--- src/rtl/alu_rr_arbiter_pkg.sv ---
// Shared types and helpers for the two-port ALU round-robin arbiter.
// The legal-op helper is only referenced when ALU_ARB_OPCHECK_EN is defined.
package alu_arb_pkg;

  typedef enum logic [1:0] {
    IDLE = 2'd0,
    EXEC = 2'd1,
    RESP = 2'd2
  } arb_state_e;

  localparam logic [6:0] F7_BASE = 7'b0000000;
  localparam logic [6:0] F7_ALT  = 7'b0100000;

  // Alternate encoding only exists for SUB (000) and SRA (101).
  function automatic logic op_legal(input logic [6:0] funct7, input logic [2:0] funct3);
    logic legal;
    legal = 1'b0;
    if (funct7 == F7_BASE) begin
      legal = 1'b1;
    end else if (funct7 == F7_ALT) begin
      legal = (funct3 == 3'b000) || (funct3 == 3'b101);
    end
    return legal;
  endfunction

endpackage

--- src/rtl/alu_rr_arbiter_if.sv ---
// Bundle of requester handshakes, response handshakes and ALU connections.
// slave = arbiter side, master = requesters plus ALU.
interface alu_rr_arbiter_if #(
  parameter int XLEN = 64
) ();

  logic            req0_valid;
  logic            req0_ready;
  logic [2:0]      req0_funct3;
  logic [6:0]      req0_funct7;
  logic [XLEN-1:0] req0_rs1;
  logic [XLEN-1:0] req0_rs2;

  logic            req1_valid;
  logic            req1_ready;
  logic [2:0]      req1_funct3;
  logic [6:0]      req1_funct7;
  logic [XLEN-1:0] req1_rs1;
  logic [XLEN-1:0] req1_rs2;

  logic            rsp0_valid;
  logic            rsp0_ready;
  logic [XLEN-1:0] rsp0_rd;
  logic            rsp0_err;

  logic            rsp1_valid;
  logic            rsp1_ready;
  logic [XLEN-1:0] rsp1_rd;
  logic            rsp1_err;

  logic [2:0]      alu_funct3;
  logic [6:0]      alu_funct7;
  logic [XLEN-1:0] alu_rs1;
  logic [XLEN-1:0] alu_rs2;
  logic [XLEN-1:0] alu_rd;

  modport slave (
    input  req0_valid, req0_funct3, req0_funct7, req0_rs1, req0_rs2,
    output req0_ready,
    input  req1_valid, req1_funct3, req1_funct7, req1_rs1, req1_rs2,
    output req1_ready,
    output rsp0_valid, rsp0_rd, rsp0_err,
    input  rsp0_ready,
    output rsp1_valid, rsp1_rd, rsp1_err,
    input  rsp1_ready,
    output alu_funct3, alu_funct7, alu_rs1, alu_rs2,
    input  alu_rd
  );

  modport master (
    output req0_valid, req0_funct3, req0_funct7, req0_rs1, req0_rs2,
    input  req0_ready,
    output req1_valid, req1_funct3, req1_funct7, req1_rs1, req1_rs2,
    input  req1_ready,
    input  rsp0_valid, rsp0_rd, rsp0_err,
    output rsp0_ready,
    input  rsp1_valid, rsp1_rd, rsp1_err,
    output rsp1_ready,
    input  alu_funct3, alu_funct7, alu_rs1, alu_rs2,
    output alu_rd
  );

endinterface

--- src/rtl/alu_rr_arbiter_rr_arb2.sv ---
// Two-way round-robin grant: a lone requester always wins, ptr breaks ties.
// Purely combinational; grant is one-hot or zero.
module rr_arb2 (
  input  logic [1:0] valid,
  input  logic       ptr,
  output logic [1:0] grant
);

  assign grant[0] = valid[0] & (~valid[1] | ~ptr);
  assign grant[1] = valid[1] & (~valid[0] |  ptr);

endmodule

--- src/rtl/alu_rr_arbiter.sv ---
// Round-robin arbiter/sequencer in front of the shared combinational RV64 ALU.
// Optional illegal-op screening is enabled by defining ALU_ARB_OPCHECK_EN.
module alu_rr_arbiter
  import alu_arb_pkg::*;
#(
  parameter int XLEN = 64
) (
  input  logic              clk,
  input  logic              rst,
  alu_rr_arbiter_if.slave   bus
);

  arb_state_e      state_q, state_d;
  logic            ptr_q, ptr_d;
  logic            owner_q, owner_d;
  logic [2:0]      f3_q, f3_d;
  logic [6:0]      f7_q, f7_d;
  logic [XLEN-1:0] rs1_q, rs1_d;
  logic [XLEN-1:0] rs2_q, rs2_d;
  logic [XLEN-1:0] rd_q, rd_d;
`ifdef ALU_ARB_OPCHECK_EN
  logic            err_q, err_d;
`endif

  logic [1:0]      req_valid;
  logic [1:0]      grant;
  logic [1:0]      rsp_ready;
  logic            accept;
  logic [2:0]      sel_f3;
  logic [6:0]      sel_f7;
  logic [XLEN-1:0] sel_rs1;
  logic [XLEN-1:0] sel_rs2;

  logic            rsp_valid [2];
  logic [XLEN-1:0] rsp_rd    [2];
  logic            rsp_err   [2];

  assign req_valid = {bus.req1_valid, bus.req0_valid};
  assign rsp_ready = {bus.rsp1_ready, bus.rsp0_ready};

  rr_arb2 u_rr_arb2 (
    .valid (req_valid),
    .ptr   (ptr_q),
    .grant (grant)
  );

  assign accept  = (state_q == IDLE) && (grant != 2'b00);
  assign sel_f3  = grant[1] ? bus.req1_funct3 : bus.req0_funct3;
  assign sel_f7  = grant[1] ? bus.req1_funct7 : bus.req0_funct7;
  assign sel_rs1 = grant[1] ? bus.req1_rs1    : bus.req0_rs1;
  assign sel_rs2 = grant[1] ? bus.req1_rs2    : bus.req0_rs2;

  always_comb begin
    state_d = state_q;
    ptr_d   = ptr_q;
    owner_d = owner_q;
    f3_d    = f3_q;
    f7_d    = f7_q;
    rs1_d   = rs1_q;
    rs2_d   = rs2_q;
    rd_d    = rd_q;
`ifdef ALU_ARB_OPCHECK_EN
    err_d   = err_q;
`endif
    unique case (state_q)
      IDLE: begin
        if (accept) begin
          owner_d = grant[1];
          f3_d    = sel_f3;
          f7_d    = sel_f7;
          rs1_d   = sel_rs1;
          rs2_d   = sel_rs2;
          state_d = EXEC;
`ifdef ALU_ARB_OPCHECK_EN
          // Illegal ops still load the ALU inputs but bypass EXEC entirely.
          if (op_legal(sel_f7, sel_f3)) begin
            err_d = 1'b0;
          end else begin
            err_d   = 1'b1;
            rd_d    = '0;
            state_d = RESP;
          end
`endif
        end
      end
      EXEC: begin
        rd_d    = bus.alu_rd;
        state_d = RESP;
      end
      RESP: begin
        if (rsp_ready[owner_q]) begin
          ptr_d   = ~owner_q;
          state_d = IDLE;
        end
      end
      default: state_d = IDLE;
    endcase
  end

  always_ff @(posedge clk) begin
    if (rst) begin
      state_q <= IDLE;
      ptr_q   <= 1'b0;
      owner_q <= 1'b0;
      f3_q    <= '0;
      f7_q    <= '0;
      rs1_q   <= '0;
      rs2_q   <= '0;
      rd_q    <= '0;
`ifdef ALU_ARB_OPCHECK_EN
      err_q   <= 1'b0;
`endif
    end else begin
      state_q <= state_d;
      ptr_q   <= ptr_d;
      owner_q <= owner_d;
      f3_q    <= f3_d;
      f7_q    <= f7_d;
      rs1_q   <= rs1_d;
      rs2_q   <= rs2_d;
      rd_q    <= rd_d;
`ifdef ALU_ARB_OPCHECK_EN
      err_q   <= err_d;
`endif
    end
  end

  // Non-owner response lanes are forced to zero so they never leak the result.
  for (genvar gi = 0; gi < 2; gi++) begin : g_rsp
    localparam logic IDX = 1'(gi);
    assign rsp_valid[gi] = (state_q == RESP) && (owner_q == IDX);
    assign rsp_rd[gi]    = rsp_valid[gi] ? rd_q : '0;
`ifdef ALU_ARB_OPCHECK_EN
    assign rsp_err[gi]   = rsp_valid[gi] & err_q;
`else
    assign rsp_err[gi]   = 1'b0;
`endif
  end

  assign bus.req0_ready = (state_q == IDLE) & grant[0];
  assign bus.req1_ready = (state_q == IDLE) & grant[1];

  assign bus.rsp0_valid = rsp_valid[0];
  assign bus.rsp0_rd    = rsp_rd[0];
  assign bus.rsp0_err   = rsp_err[0];
  assign bus.rsp1_valid = rsp_valid[1];
  assign bus.rsp1_rd    = rsp_rd[1];
  assign bus.rsp1_err   = rsp_err[1];

  assign bus.alu_funct3 = f3_q;
  assign bus.alu_funct7 = f7_q;
  assign bus.alu_rs1    = rs1_q;
  assign bus.alu_rs2    = rs2_q;

endmodule

--- src/flat_wrapper.sv ---
// flat-port wrapper written by rule: the top's interface ports become plain ports
module alu_rr_arbiter_flat import alu_arb_pkg::*;
#(
  parameter int XLEN = 64
)
  (clk, rst, bus_req0_valid, bus_req0_funct3, bus_req0_funct7, bus_req0_rs1, bus_req0_rs2, bus_req0_ready, bus_req1_valid, bus_req1_funct3, bus_req1_funct7, bus_req1_rs1, bus_req1_rs2, bus_req1_ready, bus_rsp0_valid, bus_rsp0_rd, bus_rsp0_err, bus_rsp0_ready, bus_rsp1_valid, bus_rsp1_rd, bus_rsp1_err, bus_rsp1_ready, bus_alu_funct3, bus_alu_funct7, bus_alu_rs1, bus_alu_rs2, bus_alu_rd);
  alu_rr_arbiter_if #(.XLEN(XLEN)) bus_i ();
  input  logic clk;
  input  logic rst;
  input wire logic [$bits(bus_i.req0_valid)-1:0] bus_req0_valid;
  input wire logic [$bits(bus_i.req0_funct3)-1:0] bus_req0_funct3;
  input wire logic [$bits(bus_i.req0_funct7)-1:0] bus_req0_funct7;
  input wire logic [$bits(bus_i.req0_rs1)-1:0] bus_req0_rs1;
  input wire logic [$bits(bus_i.req0_rs2)-1:0] bus_req0_rs2;
  output wire logic [$bits(bus_i.req0_ready)-1:0] bus_req0_ready;
  input wire logic [$bits(bus_i.req1_valid)-1:0] bus_req1_valid;
  input wire logic [$bits(bus_i.req1_funct3)-1:0] bus_req1_funct3;
  input wire logic [$bits(bus_i.req1_funct7)-1:0] bus_req1_funct7;
  input wire logic [$bits(bus_i.req1_rs1)-1:0] bus_req1_rs1;
  input wire logic [$bits(bus_i.req1_rs2)-1:0] bus_req1_rs2;
  output wire logic [$bits(bus_i.req1_ready)-1:0] bus_req1_ready;
  output wire logic [$bits(bus_i.rsp0_valid)-1:0] bus_rsp0_valid;
  output wire logic [$bits(bus_i.rsp0_rd)-1:0] bus_rsp0_rd;
  output wire logic [$bits(bus_i.rsp0_err)-1:0] bus_rsp0_err;
  input wire logic [$bits(bus_i.rsp0_ready)-1:0] bus_rsp0_ready;
  output wire logic [$bits(bus_i.rsp1_valid)-1:0] bus_rsp1_valid;
  output wire logic [$bits(bus_i.rsp1_rd)-1:0] bus_rsp1_rd;
  output wire logic [$bits(bus_i.rsp1_err)-1:0] bus_rsp1_err;
  input wire logic [$bits(bus_i.rsp1_ready)-1:0] bus_rsp1_ready;
  output wire logic [$bits(bus_i.alu_funct3)-1:0] bus_alu_funct3;
  output wire logic [$bits(bus_i.alu_funct7)-1:0] bus_alu_funct7;
  output wire logic [$bits(bus_i.alu_rs1)-1:0] bus_alu_rs1;
  output wire logic [$bits(bus_i.alu_rs2)-1:0] bus_alu_rs2;
  input wire logic [$bits(bus_i.alu_rd)-1:0] bus_alu_rd;
  assign bus_i.req0_valid = bus_req0_valid;
  assign bus_i.req0_funct3 = bus_req0_funct3;
  assign bus_i.req0_funct7 = bus_req0_funct7;
  assign bus_i.req0_rs1 = bus_req0_rs1;
  assign bus_i.req0_rs2 = bus_req0_rs2;
  assign bus_req0_ready = bus_i.req0_ready;
  assign bus_i.req1_valid = bus_req1_valid;
  assign bus_i.req1_funct3 = bus_req1_funct3;
  assign bus_i.req1_funct7 = bus_req1_funct7;
  assign bus_i.req1_rs1 = bus_req1_rs1;
  assign bus_i.req1_rs2 = bus_req1_rs2;
  assign bus_req1_ready = bus_i.req1_ready;
  assign bus_rsp0_valid = bus_i.rsp0_valid;
  assign bus_rsp0_rd = bus_i.rsp0_rd;
  assign bus_rsp0_err = bus_i.rsp0_err;
  assign bus_i.rsp0_ready = bus_rsp0_ready;
  assign bus_rsp1_valid = bus_i.rsp1_valid;
  assign bus_rsp1_rd = bus_i.rsp1_rd;
  assign bus_rsp1_err = bus_i.rsp1_err;
  assign bus_i.rsp1_ready = bus_rsp1_ready;
  assign bus_alu_funct3 = bus_i.alu_funct3;
  assign bus_alu_funct7 = bus_i.alu_funct7;
  assign bus_alu_rs1 = bus_i.alu_rs1;
  assign bus_alu_rs2 = bus_i.alu_rs2;
  assign bus_i.alu_rd = bus_alu_rd;
  alu_rr_arbiter #(.XLEN(XLEN)) u_core (.clk(clk), .rst(rst), .bus(bus_i));
endmodule
--- config.mk ---
export PLATFORM = asap7
export DESIGN_NAME = alu_rr_arbiter_flat
export DESIGN_NICKNAME = d
export VERILOG_FILES = /design/src/rtl/alu_rr_arbiter_pkg.sv /design/src/rtl/alu_rr_arbiter_if.sv /design/src/rtl/alu_rr_arbiter_rr_arb2.sv /design/src/rtl/alu_rr_arbiter.sv /design/src/flat_wrapper.sv
export SDC_FILE = /design/constraint.sdc
export NUM_CORES = 1
export LEC_CHECK = 0
export ABC_AREA = 0
export ABC_CLOCK_PERIOD_IN_PS = 400
export BUFFER_PORTS_ARGS = -buffer_cell BUFx2_ASAP7_75t_R
export CAP_MARGIN = 20
export CORE_AREA = 0.8 0.8 20.4 20.6
export CORNER = TC
export DETAILED_ROUTE_END_ITERATION = 6
export DIE_AREA = 0 0 21.2 21.4
export GPL_ROUTABILITY_DRIVEN = 0
export PLACE_DENSITY = 0.71
export SETUP_SLACK_MARGIN = 10.0
export SLEW_MARGIN = 20
export SYNTH_ARGS = -nofsm -noshare
export SYNTH_HDL_FRONTEND = slang
export SYNTH_SLANG_ARGS = --single-unit
export TNS_END_PERCENT = 1
--- constraint.sdc ---
# times in ps, capacitances in fF
create_clock -name clk -period 400 [get_ports clk]
set_clock_uncertainty 20 [all_clocks]
set_input_delay 120 -clock clk [delete_from_list [all_inputs] [get_ports clk]]
set_output_delay 120 -clock clk [all_outputs]
set_load 0.5 [all_outputs]
==> results of run 1 <==
==> synthesized netlist by cell type (4+ instances only) <==
cell type	n	area, um^2
INVx1	146	6.39
OA211x2	204	23.8
NAND2x1	68	5.95
BUFx3	11	0.962
BUFx2	103	7.51
DFFHQNx1	206	60.1
OA21x2	4	0.408
AO221x1	138	20.1
NOR2x1	130	11.4
BUFx6f	13	1.90
AND2x2	139	12.2
==> through the flow <==
stage,hold WS (ps),utilization (%),instance area [um^2],total power [mW],worst slack [ps]
floorplan,54.9,-,152,1.07,43.9
global placement,55.4,50.7,195,1.21,30.6
detailed placement,55.3,50.7,195,1.21,23.2
CTS,26.3,53.2,205,1.70,-39.8
global route,23.5,53.2,205,1.75,-52.5
finish,32.4,53.2,205,1.70,-38.0
==> cell type report <==
type,instances,area share (%)
clock buffer,44,2.98
inverter,146,3.14
multi-input combinational,691,36.6
sequential,206,29.3
tap,146,2.08
tie,2,0.0427
timing repair buffer,673,25.9
==> flip-flops by register name, indices dropped and copies added (netlist names) <==
| name | cells |
|---|---|
| u_core.bus.alu_rs1 | 64 |
| u_core.bus.alu_funct3 | 3 |
| u_core.owner_q | 1 |
| u_core.bus.alu_rs2 | 64 |
| u_core.state_q | 2 |
| u_core.bus.alu_funct7 | 7 |
| u_core.ptr_q | 1 |
| u_core.rd_q | 64 |
==> timing repair <==
item,CTS,global route
gates cloned,6,0
setup buffers,9,0
pin swaps,4,2
resized for setup,75,0
setup endpoints to repair,132,132
==> cell families after synthesis <==
| group | share of synthesized area [%] |
|---|---|
| and+or+nand+nor | 19.9 |
| DFF | 39.6 |
| other | 0.0288 |
| AOI/OAI and AO/OA | 29.3 |
| buffers and inverters | 11.2 |
==> worst paths after layout <==
path	endpoint	slack, ps	cells after the start
max	bus_rsp1_rd[5]	-38	6
min	u_core.rd_q[35]$_SDFFE_PP0P_	32	2
max reg2reg	u_core.rd_q[11]$_SDFFE_PP0P_	90	6
min reg2reg	u_core.bus.alu_funct7[4]$_SDFFE_PP0P_	56	2
==> power by group through the flow <==
stage	registers, mW	logic [mW]	clock network [mW]
2_1_floorplan	0.771	0.296	0
3_3_place_gp	0.777	0.435	0
3_5_place_dp	0.777	0.437	0
4_1_cts	0.759	0.447	0.496
5_1_grt	0.761	0.469	0.519
6_report	0.759	0.446	0.491
==> cell usage in the layout (no fill, tap or decap), types with 29 or more instances in the layout <==
cell,netlist,routed
BUFx2,103,590
DFFHQNx1,206,206
OA211x2,204,204
INVx1,146,144
AND2x2,139,139
AO221x1,138,138
NOR2x1,130,127
NAND2x1,68,67
BUFx3,11,59
BUFx6f,13,29
==> worst register-to-register path, stage delays in order, from the launching register on <==
cell and delay [ps]:
DFFHQNx1 54, BUFx3 24, BUFx3 20, NAND2x1 68
BUFx6f 56, NAND2x1 26, OA211x2 38
==> routing by layer <==
layer | GRT usage, % | up-vias | wire, um
M3 | 22.1 | 1228 | 2030
M4 | 8.34 | 304 | 847
M7 | 0 | - | 0
M6 | 0 | 0 | 0
M5 | 4.57 | 6 | 299
M1 | - | 5234 | -
M2 | 25.4 | 6963 | 1630
==> impl_metrics.prom, run 1 <==
# TYPE chip_impl_metric gauge
chip_impl_metric{name="synthesis.yosys.warnings",unit=""} 1
chip_impl_info{name="setup.worst_path.start",value="u_core.state_q[1]$_SDFFE_PP0P_"} 1
chip_impl_info{name="critical_path_class",value="flip-flop to output pin"} 1
chip_impl_metric{name="yosys_register_bits",unit=""} 206
chip_impl_metric{name="pwr-share-seq",unit="%"} 44.8
chip_impl_info{name="path_cells",value="BUFx3 > OR3x2 > BUFx6f > BUFx6f > NOR2x1 > BUFx2"} 1
chip_impl_info{name="ys.flop_type",value="DFFHQNx1"} 1
chip_impl_metric{name="cts.sink_count",unit=""} 206
chip_impl_metric{name="nets",unit=""} 2092
chip_impl_info{name="crit_path_start_kind",value="flip-flop"} 1
chip_impl_metric{name="share_of_power_burned_in_the_clock_network",unit="%"} 29.0
chip_impl_metric{name="area.sequential",unit="um^2"} 60.1
chip_impl_metric{name="dp.final_hpwl",unit="um"} 3670
chip_impl_metric{name="switching_share",unit="%"} 26.8
chip_impl_metric{name="worst_setup_hold_path_clk_slew",unit="ps"} 16
chip_impl_metric{name="asyncSetResetFlopFracSynth",unit="%"} 0
chip_impl_metric{name="netlist_area_before_placement",unit="um^2"} 152
chip_impl_metric{name="final.setup.tns",unit="ps"} -4191
chip_impl_metric{name="worstPathArrival",unit="ps"} 298
chip_impl_metric{name="number_of_nets_with_antenna_violations_after_routing",unit=""} 0
chip_impl_metric{name="drt-wirelength-per-cell",unit="um"} 2.52
chip_impl_metric{name="path_buf_inv",unit=""} 4
chip_impl_metric{name="floorplan.core_area",unit="um^2"} 385
chip_impl_info{name="cp_slowest_cell",value="DFFHQNx1"} 1
chip_impl_metric{name="number_of_distinct_library_cells_after_synthesis",unit=""} 20
chip_impl_metric{name="routed_via_density",unit=""} 7.20
chip_impl_metric{name="cts_hold_buffers",unit=""} 0
chip_impl_metric{name="multi_input_comb_area",unit="um^2"} 74.9
chip_impl_metric{name="die_h",unit="um"} 21.4
chip_impl_info{name="worst_hold_startpoint",value="bus_alu_rd[35]"} 1
chip_impl_info{name="cp_common_cell",value="BUFx6f"} 1
chip_impl_metric{name="final_hold_viol_count",unit=""} 0
chip_impl_metric{name="detail_route.first_pass.iterations",unit=""} 5
chip_impl_metric{name="achievable-frequency",unit="MHz"} 2280
chip_impl_metric{name="die_x",unit="um"} 21.2
chip_impl_metric{name="share_comb_of_total_power",unit="%"} 26.3
chip_impl_metric{name="tritoncts.num_buffers",unit=""} 26
chip_impl_metric{name="max-clock-path-buffers",unit=""} 3
chip_impl_metric{name="areaGrowthSynthToFinish",unit="%"} 35.0
chip_impl_info{name="timing.hold.worst.class",value="input pin to flip-flop"} 1
chip_impl_metric{name="period_share",unit="%"} 109
chip_impl_metric{name="setup_viol",unit=""} 132
chip_impl_metric{name="critical_path.max_stage_delay",unit="ps"} 54
chip_impl_metric{name="grt_max_degree",unit=""} 117
chip_impl_metric{name="placed_instance_count",unit=""} 1849
chip_impl_metric{name="start_util",unit="%"} 39.4
chip_impl_metric{name="clk_latency",unit="ps"} 96
chip_impl_metric{name="post_synth_inst_count",unit=""} 1173
chip_impl_metric{name="ios",unit=""} 618
chip_impl_metric{name="tightest_slew",unit="ps"} 202
chip_impl_metric{name="route.final.wire_length",unit="um"} 4810
chip_impl_info{name="worstSetupEndpointType",value="output pin"} 1
chip_impl_info{name="cts_tree",value="done"} 1
chip_impl_metric{name="insertedDiodeCount",unit=""} 0
chip_impl_metric{name="num_rows",unit=""} 73
chip_impl_metric{name="layout.filler_cells",unit=""} 2022
chip_impl_metric{name="worst-endpoint-required",unit="ps"} 260
chip_impl_metric{name="post-route-worst-setup-slack",unit="ps"} -38.0
chip_impl_info{name="critical_path.reg2reg.startpoint",value="u_core.state_q[1]$_SDFFE_PP0P_"} 1
chip_impl_metric{name="synth.avg_cell_area",unit="um^2"} 0.129
chip_impl_metric{name="grt_first_pass_wirelength",unit="um"} 7090
chip_impl_metric{name="route.vias.total",unit=""} 13700
chip_impl_metric{name="maxSlewHeadroom",unit="%"} 37.0
chip_impl_metric{name="finalNonFillerCells",unit=""} 1908
chip_impl_info{name="grt_setup_unrepaired",value="true"} 1
chip_impl_metric{name="seq_area_frac_synth",unit="%"} 39.6
chip_impl_info{name="outcome",value="finished with violations"} 1
chip_impl_metric{name="drt-initial-drc-count",unit=""} 481
chip_impl_metric{name="crit_path_max_fanout",unit=""} 8
chip_impl_info{name="failing_checks",value="setup timing"} 1
chip_impl_metric{name="final_period_minus_worst_setup_slack",unit="ps"} 438
chip_impl_metric{name="global_route.overflow_total",unit=""} 0
chip_impl_metric{name="internal_power",unit="mW"} 1.24
chip_impl_metric{name="post-route-drc-count",unit=""} 0
chip_impl_info{name="clk_root_buffer_cell",value="BUFx4"} 1
chip_impl_metric{name="netSwitchingPower",unit="mW"} 0.455
chip_impl_metric{name="vias_in_the_first_global_route",unit=""} 12900
chip_impl_metric{name="floorplan.die_area",unit="um^2"} 454
chip_impl_metric{name="max_cap_viols",unit=""} 0
chip_impl_metric{name="final_max_slew_viols",unit=""} 0
chip_impl_metric{name="ctsHtreeMaxLevel",unit=""} 1
chip_impl_metric{name="power_density",unit="nW/um^2"} 8280
chip_impl_metric{name="placement.io_buffers",unit=""} 615
chip_impl_metric{name="drive_gt1_share",unit="%"} 60.9
chip_impl_metric{name="grt_usage",unit="%"} 12.2
chip_impl_info{name="cpLargestDelayFamily",value="buffers and inverters"} 1
chip_impl_metric{name="lkg_pwr",unit="nW"} 185
chip_impl_metric{name="vdd_ir_drop_max",unit="V"} 0.00242
(Power assumes the default switching activity.)
==> run 2, diff against run 1 <==
--- a/config.mk
+++ b/config.mk
@@ -9,12 +9,13 @@
 export ABC_CLOCK_PERIOD_IN_PS = 400
 export BUFFER_PORTS_ARGS = -buffer_cell BUFx2_ASAP7_75t_R
 export CAP_MARGIN = 20
-export CORE_AREA = 0.8 0.8 20.4 20.6
+export CORE_AREA = 0.8 0.8 20.2 20.4
 export CORNER = TC
+export CTS_BUF_LIST = BUFx8_ASAP7_75t_R
 export DETAILED_ROUTE_END_ITERATION = 6
-export DIE_AREA = 0 0 21.2 21.4
+export DIE_AREA = 0 0 21 21.2
 export GPL_ROUTABILITY_DRIVEN = 0
-export PLACE_DENSITY = 0.71
+export PLACE_DENSITY_LB_ADDON = 0.08
 export SETUP_SLACK_MARGIN = 10.0
 export SLEW_MARGIN = 20
 export SYNTH_ARGS = -nofsm -noshare
==> run 2 against run 1 <==
  * The flow still finishes with violations (setup timing)
  * Design area fell by 0.62%
  * Core utilization rose by 0.85 points
  * Non-clock buffer count fell by 19
  * Count of clock-buffer cells in the layout fell by 11
  * Die area fell by 1.9%
  * Setup slack improved by 10 ps
  * Clock power rose by 1%
  * Via count fell by 0.94%
  * Wire length fell by 1.8%
  * First-iteration DRC count fell by 13%
  * Sequential share of layout area rose by 0.19 points
  * Largest cell class unchanged
  * Largest power group unchanged
==> impl_metrics.prom, run 2 (synthesized netlist as in run 1, its figures left out) <==
# TYPE chip_impl_metric gauge
chip_impl_info{name="outcome",value="finished with violations"} 1
chip_impl_info{name="failing_checks",value="setup timing"} 1
chip_impl_metric{name="grt_use_m2",unit="%"} 25.1
chip_impl_info{name="cpLargestDelayFamily",value="buffers and inverters"} 1
chip_impl_metric{name="ios",unit=""} 618
chip_impl_info{name="grt_setup_unrepaired",value="true"} 1
chip_impl_metric{name="route.final.wire_length",unit="um"} 4720
chip_impl_metric{name="final_period_minus_worst_setup_slack",unit="ps"} 428
chip_impl_metric{name="max_cap_viols",unit=""} 0
chip_impl_metric{name="floorplan.die_area",unit="um^2"} 445
chip_impl_metric{name="placement.io_buffers",unit=""} 615
chip_impl_metric{name="vias_in_the_first_global_route",unit=""} 12700
chip_impl_metric{name="dp.final_hpwl",unit="um"} 3460
chip_impl_metric{name="crit_path_max_fanout",unit=""} 16
chip_impl_metric{name="post-route-worst-setup-slack",unit="ps"} -27.6
chip_impl_metric{name="die_h",unit="um"} 21.2
chip_impl_info{name="layout.cells.most_common_list",value="569 x BUFx2, 205 x DFFHQNx1, 204 x OA211x2, 153 x INVx1, 139 x AND2x2"} 1
chip_impl_metric{name="grt.m4_usage",unit="%"} 7.51
chip_impl_metric{name="final_max_slew_viols",unit=""} 0
chip_impl_metric{name="finalHoldWorstSlack",unit="ps"} 49.1
chip_impl_metric{name="nets",unit=""} 2073
chip_impl_metric{name="route.vias.total",unit=""} 13600
chip_impl_metric{name="areaGrowthSynthToFinish",unit="%"} 34.1
chip_impl_metric{name="num_rows",unit=""} 72
chip_impl_metric{name="drt-initial-drc-count",unit=""} 417
chip_impl_metric{name="insertedDiodeCount",unit=""} 0
chip_impl_metric{name="worst_setup_hold_path_clk_slew",unit="ps"} 16
chip_impl_metric{name="path_buf_inv",unit=""} 3
chip_impl_metric{name="start_util",unit="%"} 40.3
chip_impl_info{name="worstSetupEndpointType",value="output pin"} 1
chip_impl_info{name="cp_slowest_cell",value="DFFHQNx1"} 1
chip_impl_info{name="busiest_layer",value="M2"} 1
chip_impl_metric{name="length_of_routed_m4_wiring",unit="um"} 784
chip_impl_metric{name="cts.sink_count",unit=""} 206
chip_impl_metric{name="global_route.overflow_total",unit=""} 0
chip_impl_metric{name="grt_max_degree",unit=""} 109
chip_impl_metric{name="tightest_slew",unit="ps"} 285
chip_impl_info{name="layout_commonest_cell",value="BUFx2"} 1
chip_impl_metric{name="ctsHtreeMaxLevel",unit=""} 1
chip_impl_metric{name="grt_first_pass_wirelength",unit="um"} 6830
chip_impl_metric{name="drt-m2-wl",unit="um"} 1580
chip_impl_metric{name="vdd_ir_drop_max",unit="V"} 0.00260
chip_impl_metric{name="number_of_nets_with_antenna_violations_after_routing",unit=""} 0
chip_impl_metric{name="final_hold_viol_count",unit=""} 0
chip_impl_metric{name="max-clock-path-buffers",unit=""} 3
chip_impl_metric{name="m3_usage",unit="%"} 20.6
chip_impl_metric{name="clk_latency",unit="ps"} 81
chip_impl_metric{name="achievable-frequency",unit="MHz"} 2340
chip_impl_metric{name="post-route-drc-count",unit=""} 0
chip_impl_metric{name="drt-wirelength-per-cell",unit="um"} 2.50
chip_impl_metric{name="tritoncts.num_buffers",unit=""} 26
chip_impl_metric{name="grt_usage",unit="%"} 12.0
chip_impl_metric{name="drive_gt1_share",unit="%"} 59.9
chip_impl_metric{name="detailroute.wirelength.m3",unit="um"} 1900
chip_impl_metric{name="worstPathArrival",unit="ps"} 288
chip_impl_info{name="critical_path_class",value="flip-flop to output pin"} 1
chip_impl_metric{name="floorplan.core_area",unit="um^2"} 377
chip_impl_metric{name="worst-endpoint-required",unit="ps"} 260
chip_impl_info{name="crit_path_start_kind",value="flip-flop"} 1
chip_impl_metric{name="routed_via_density",unit=""} 7.21
chip_impl_metric{name="period_share",unit="%"} 107
chip_impl_metric{name="maxSlewHeadroom",unit="%"} 11.0
chip_impl_metric{name="setup_viol",unit=""} 130
chip_impl_metric{name="detail_route.first_pass.iterations",unit=""} 4
chip_impl_info{name="clk_root_buffer_cell",value="BUFx8"} 1
chip_impl_info{name="cts_tree",value="done"} 1
chip_impl_info{name="path_cells",value="INVx2 > OR3x2 > BUFx6f > NOR2x1 > BUFx2"} 1
chip_impl_metric{name="post_layout_util",unit="%"} 54.0
chip_impl_info{name="timing.hold.worst.class",value="input pin to flip-flop"} 1
chip_impl_metric{name="critical_path.max_stage_delay",unit="ps"} 58
chip_impl_metric{name="die_x",unit="um"} 21
chip_impl_metric{name="power_density",unit="nW/um^2"} 8370
chip_impl_metric{name="lkg_pwr",unit="nW"} 184
-- run 2: worst paths after layout --
| check | start | endpoint | slack [ps] | cells past startpoint |
|---|---|---|---|---|
| worst min register to register | u_core.bus.alu_rs1[60]$_SDFFE_PP0P_ | u_core.bus.alu_rs1[60]$_SDFFE_PP0P_ | 56 | 2 |
| worst max-delay path | u_core.state_q[0]$_SDFFE_PP0P_ | bus_rsp1_rd[41] | -28 | 5 |
| worst max register to register | u_core.state_q[1]$_SDFFE_PP0P_ | u_core.bus.alu_rs2[23]$_SDFFE_PP0P_ | 39 | 6 |
| worst min-delay path | bus_alu_rd[61] | u_core.rd_q[61]$_SDFFE_PP0P_ | 49 | 2 |
-- run 2: routing by layer --
metal  up-vias  share of wire (%)
M7           -                  0
M6           0                  0
M5           2                9.7
M4         403                 17
M3        1197                 40
M2        6809                 33
M1        5195                  -
-- run 2: power by group --
part	switching (mW)	total, mW	internal (mW)
clock	0.216	0.498	0.282
sequential	0.0407	0.758	0.717
combinational	0.195	0.446	0.251
total	0.452	1.70	1.25
-- run 2: repair_timing --
action,in CTS,in global routing
hold endpoints to repair,0,0
pin swaps,4,2
setup buffers,8,0
hold buffers,0,0
gates cloned,5,0
endpoints found under the setup margin,130,132
resized for setup,78,7
-- run 2: metrics by stage --
stage               worst slack [ps]  area, um^2  total power, mW  setup TNS [ps]  cells
global route                   -36.8         204             1.76           -4107   1886
floorplan                       43.9         152             1.07               0   1174
detailed placement              33.4         194             1.21               0   1830
CTS                            -25.2         203             1.71           -2779   1886
global placement                33.5         194             1.21               0   1830
finish                         -27.6         204             1.70           -2808   1886
-- run 2: cell type report --
| class | instances | area, um^2 |
|---|---|---|
| fill | 2106 | 173 |
| multi-input combinational | 691 | 74.9 |
| sequential | 206 | 60.1 |
| timing repair buffer | 654 | 51.7 |
| inverter | 146 | 6.43 |
| clock buffer | 33 | 5.77 |
| tap | 144 | 4.20 |
| clock inverter | 10 | 0.452 |
| tie | 2 | 0.0875 |
==> run 3, diff against run 2 <==
--- a/config.mk
+++ b/config.mk
@@ -15,7 +15,7 @@
 export DETAILED_ROUTE_END_ITERATION = 6
 export DIE_AREA = 0 0 21 21.2
 export GPL_ROUTABILITY_DRIVEN = 0
-export PLACE_DENSITY_LB_ADDON = 0.08
+export PLACE_DENSITY = 0.7
 export SETUP_SLACK_MARGIN = 10.0
 export SLEW_MARGIN = 20
 export SYNTH_ARGS = -nofsm -noshare
==> run 3 against run 2 <==
  * The flow finishes with violations (DRC, setup timing)
  * Non-clock buffer count up 11
  * Count of clock-buffer cells in the layout is 2 lower
  * Maximum frequency increased by 0.52%
  * Critical path depth increased by 2
  * Combinational power up 1%
==> impl_metrics.prom, run 3 (synthesized netlist as in run 1, its figures left out) <==
# TYPE chip_impl_metric gauge
chip_impl_metric{name="grt_first_pass_wirelength",unit="um"} 6940
chip_impl_metric{name="max-clock-path-buffers",unit=""} 3
chip_impl_metric{name="vias_in_the_first_global_route",unit=""} 12800
chip_impl_info{name="worstReg2RegEnd",value="u_core.bus.alu_rs2[19]$_SDFFE_PP0P_"} 1
chip_impl_metric{name="die_x",unit="um"} 21
chip_impl_metric{name="critical_path.max_stage_delay",unit="ps"} 57
chip_impl_metric{name="vdd_ir_drop_max",unit="V"} 0.00257
chip_impl_metric{name="placement.io_buffers",unit=""} 615
chip_impl_metric{name="max_cap_viols",unit=""} 0
chip_impl_metric{name="final_period_minus_worst_setup_slack",unit="ps"} 425
chip_impl_metric{name="detail_route.first_pass.iterations",unit=""} 7
chip_impl_metric{name="floorplan.die_area",unit="um^2"} 445
chip_impl_info{name="outcome",value="finished with violations"} 1
chip_impl_metric{name="insertedDiodeCount",unit=""} 0
chip_impl_metric{name="drive_gt1_share",unit="%"} 60.0
chip_impl_info{name="worstHoldEndpoint",value="u_core.rd_q[53]$_SDFFE_PP0P_"} 1
chip_impl_metric{name="worst-endpoint-required",unit="ps"} 260
chip_impl_metric{name="routed_via_density",unit=""} 7.22
chip_impl_info{name="worst_hold_startpoint",value="bus_alu_rd[53]"} 1
chip_impl_metric{name="global_route.overflow_total",unit=""} 0
chip_impl_metric{name="length_of_routed_m4_wiring",unit="um"} 970
chip_impl_metric{name="dp.final_hpwl",unit="um"} 3620
chip_impl_metric{name="nets",unit=""} 2085
chip_impl_metric{name="final.setup.tns",unit="ps"} -2330
chip_impl_metric{name="cts.sink_count",unit=""} 206
chip_impl_info{name="cpLargestDelayFamily",value="buffers and inverters"} 1
chip_impl_metric{name="tightest_slew",unit="ps"} 198
chip_impl_metric{name="areaGrowthSynthToFinish",unit="%"} 35.9
chip_impl_info{name="critical_path_class",value="flip-flop to output pin"} 1
chip_impl_info{name="critical_path.reg2reg.startpoint",value="u_core.state_q[1]$_SDFFE_PP0P_"} 1
chip_impl_metric{name="route.vias.total",unit=""} 13700
chip_impl_metric{name="final_max_slew_viols",unit=""} 0
chip_impl_metric{name="hold-path-cell-count",unit=""} 2
chip_impl_metric{name="die_h",unit="um"} 21.2
chip_impl_metric{name="crit_path_max_fanout",unit=""} 8
chip_impl_metric{name="drt-wirelength-per-cell",unit="um"} 2.53
chip_impl_metric{name="maxSlewHeadroom",unit="%"} 38.0
chip_impl_info{name="cts_tree",value="done"} 1
chip_impl_metric{name="regToRegSetupSlack",unit="ps"} 75
chip_impl_metric{name="ctsHtreeMaxLevel",unit=""} 1
chip_impl_metric{name="period_share",unit="%"} 106
chip_impl_metric{name="post-route-worst-setup-slack",unit="ps"} -25.3
chip_impl_metric{name="path_buf_inv",unit=""} 4
chip_impl_metric{name="clk_latency",unit="ps"} 82
chip_impl_metric{name="drt-initial-drc-count",unit=""} 464
chip_impl_info{name="failing_checks",value="DRC, setup timing"} 1
chip_impl_metric{name="tritoncts.num_buffers",unit=""} 26
chip_impl_metric{name="rr_worst_depth",unit=""} 6
chip_impl_info{name="layout.cells.most_common_list",value="501 x BUFx2, 206 x DFFHQNx1, 204 x OA211x2, 155 x INVx1, 139 x AND2x2"} 1
chip_impl_metric{name="post-route-drc-count",unit=""} 1
chip_impl_info{name="grt_setup_unrepaired",value="true"} 1
chip_impl_metric{name="detailroute.wirelength.m3",unit="um"} 2020
chip_impl_metric{name="placed_instance_count",unit=""} 1838
chip_impl_metric{name="drt-m2-wl",unit="um"} 1470
chip_impl_metric{name="start_util",unit="%"} 40.3
chip_impl_metric{name="finalNonFillerCells",unit=""} 1898
chip_impl_metric{name="setup_viol",unit=""} 131
chip_impl_metric{name="achievable-frequency",unit="MHz"} 2350
chip_impl_info{name="clk_root_buffer_cell",value="BUFx8"} 1
chip_impl_metric{name="worstPathArrival",unit="ps"} 285
chip_impl_metric{name="ios",unit=""} 618
chip_impl_metric{name="grt_usage",unit="%"} 12.2
chip_impl_info{name="crit_path_start_kind",value="flip-flop"} 1
chip_impl_metric{name="power_density",unit="nW/um^2"} 8190
chip_impl_metric{name="place_ws",unit="ps"} 30.2
chip_impl_info{name="path_cells",value="INVx2 > NOR2x2 > NAND2x2 > BUFx12f > BUFx6f > NOR2x1 > BUFx3"} 1
chip_impl_info{name="cp_slowest_cell",value="DFFHQNx1"} 1
chip_impl_metric{name="route.final.wire_length",unit="um"} 4810
chip_impl_metric{name="num_rows",unit=""} 72
chip_impl_info{name="worstSetupEndpointType",value="output pin"} 1
chip_impl_metric{name="worst_setup_hold_path_clk_slew",unit="ps"} 15
chip_impl_info{name="layout_commonest_cell",value="BUFx2"} 1
chip_impl_metric{name="number_of_nets_with_antenna_violations_after_routing",unit=""} 0
chip_impl_metric{name="grt_max_degree",unit=""} 104
chip_impl_metric{name="lkg_pwr",unit="nW"} 192
chip_impl_metric{name="floorplan.core_area",unit="um^2"} 377
chip_impl_info{name="timing.hold.worst.class",value="input pin to flip-flop"} 1
chip_impl_metric{name="final_hold_viol_count",unit=""} 0
run 3: cell types whose count changed in the layout (fill, tap and decap cells not counted), sizes merged:
cell / previous run / this run
BUF: 687 / 696
OR3: 1 / 2
INV: 156 / 158
run 3: worst max path at each step:
stage | start | endpoint | depth (start not counted)
global placement | u_core.state_q[0]$_SDFFE_PP0P_ | bus_rsp1_rd[5] | 5
finish | u_core.state_q[0]$_SDFFE_PP0P_ | bus_rsp0_rd[38] | 7
floorplan | bus_req0_valid | bus_req1_ready | 4
CTS | u_core.state_q[1]$_SDFFE_PP0P_ | bus_rsp1_rd[6] | 4
detailed placement | u_core.state_q[0]$_SDFFE_PP0P_ | bus_rsp1_rd[6] | 5
global route | u_core.state_q[0]$_SDFFE_PP0P_ | bus_rsp0_rd[38] | 7
run 3: metrics by stage:
stage | power, mW | area, um^2 | util [%] | hold WS [ps]
finish | 1.69 | 206 | 54.7 | 48.6
global placement | 1.21 | 195 | 51.7 | 55.2
CTS | 1.70 | 206 | 54.6 | 44.7
detailed placement | 1.21 | 195 | 51.7 | 55.3
floorplan | 1.07 | 152 | - | 54.9
global route | 1.75 | 206 | 54.7 | 42.8
run 3: repair_timing:
action	CTS	global route
pin swaps	4	2
endpoints found under the setup margin	130	132
endpoints found under the hold margin	0	0
cloned	7	1
hold buffers	0	0
setup buffers	9	0
gates resized for setup	132	22
run 3: per-layer routing:
layer | share of wire [%] | vias up | track usage (%)
M7 | 0 | - | 0
M5 | 7.2 | 0 | 5.57
M1 | - | 5221 | -
M6 | 0 | 0 | 0
M2 | 31 | 6758 | 24.3
M4 | 20 | 301 | 8.71
M3 | 42 | 1419 | 22.1
run 3: where the power goes:
| group | internal (mW) | switching (mW) |
|---|---|---|
| registers | 0.718 | 0.0416 |
| clock network | 0.267 | 0.213 |
| logic | 0.256 | 0.195 |
run 3: layout make-up:
type,count,area (um^2)
Clock buffer,31,5.42
Clock inverter,12,0.569
Fill cell,1970,171
Inverter,146,6.43
Multi-Input combinational cell,692,75.1
Sequential cell,206,60.1
Tap cell,144,4.20
Tie cell,2,0.0875
Timing Repair Buffer,665,54.4
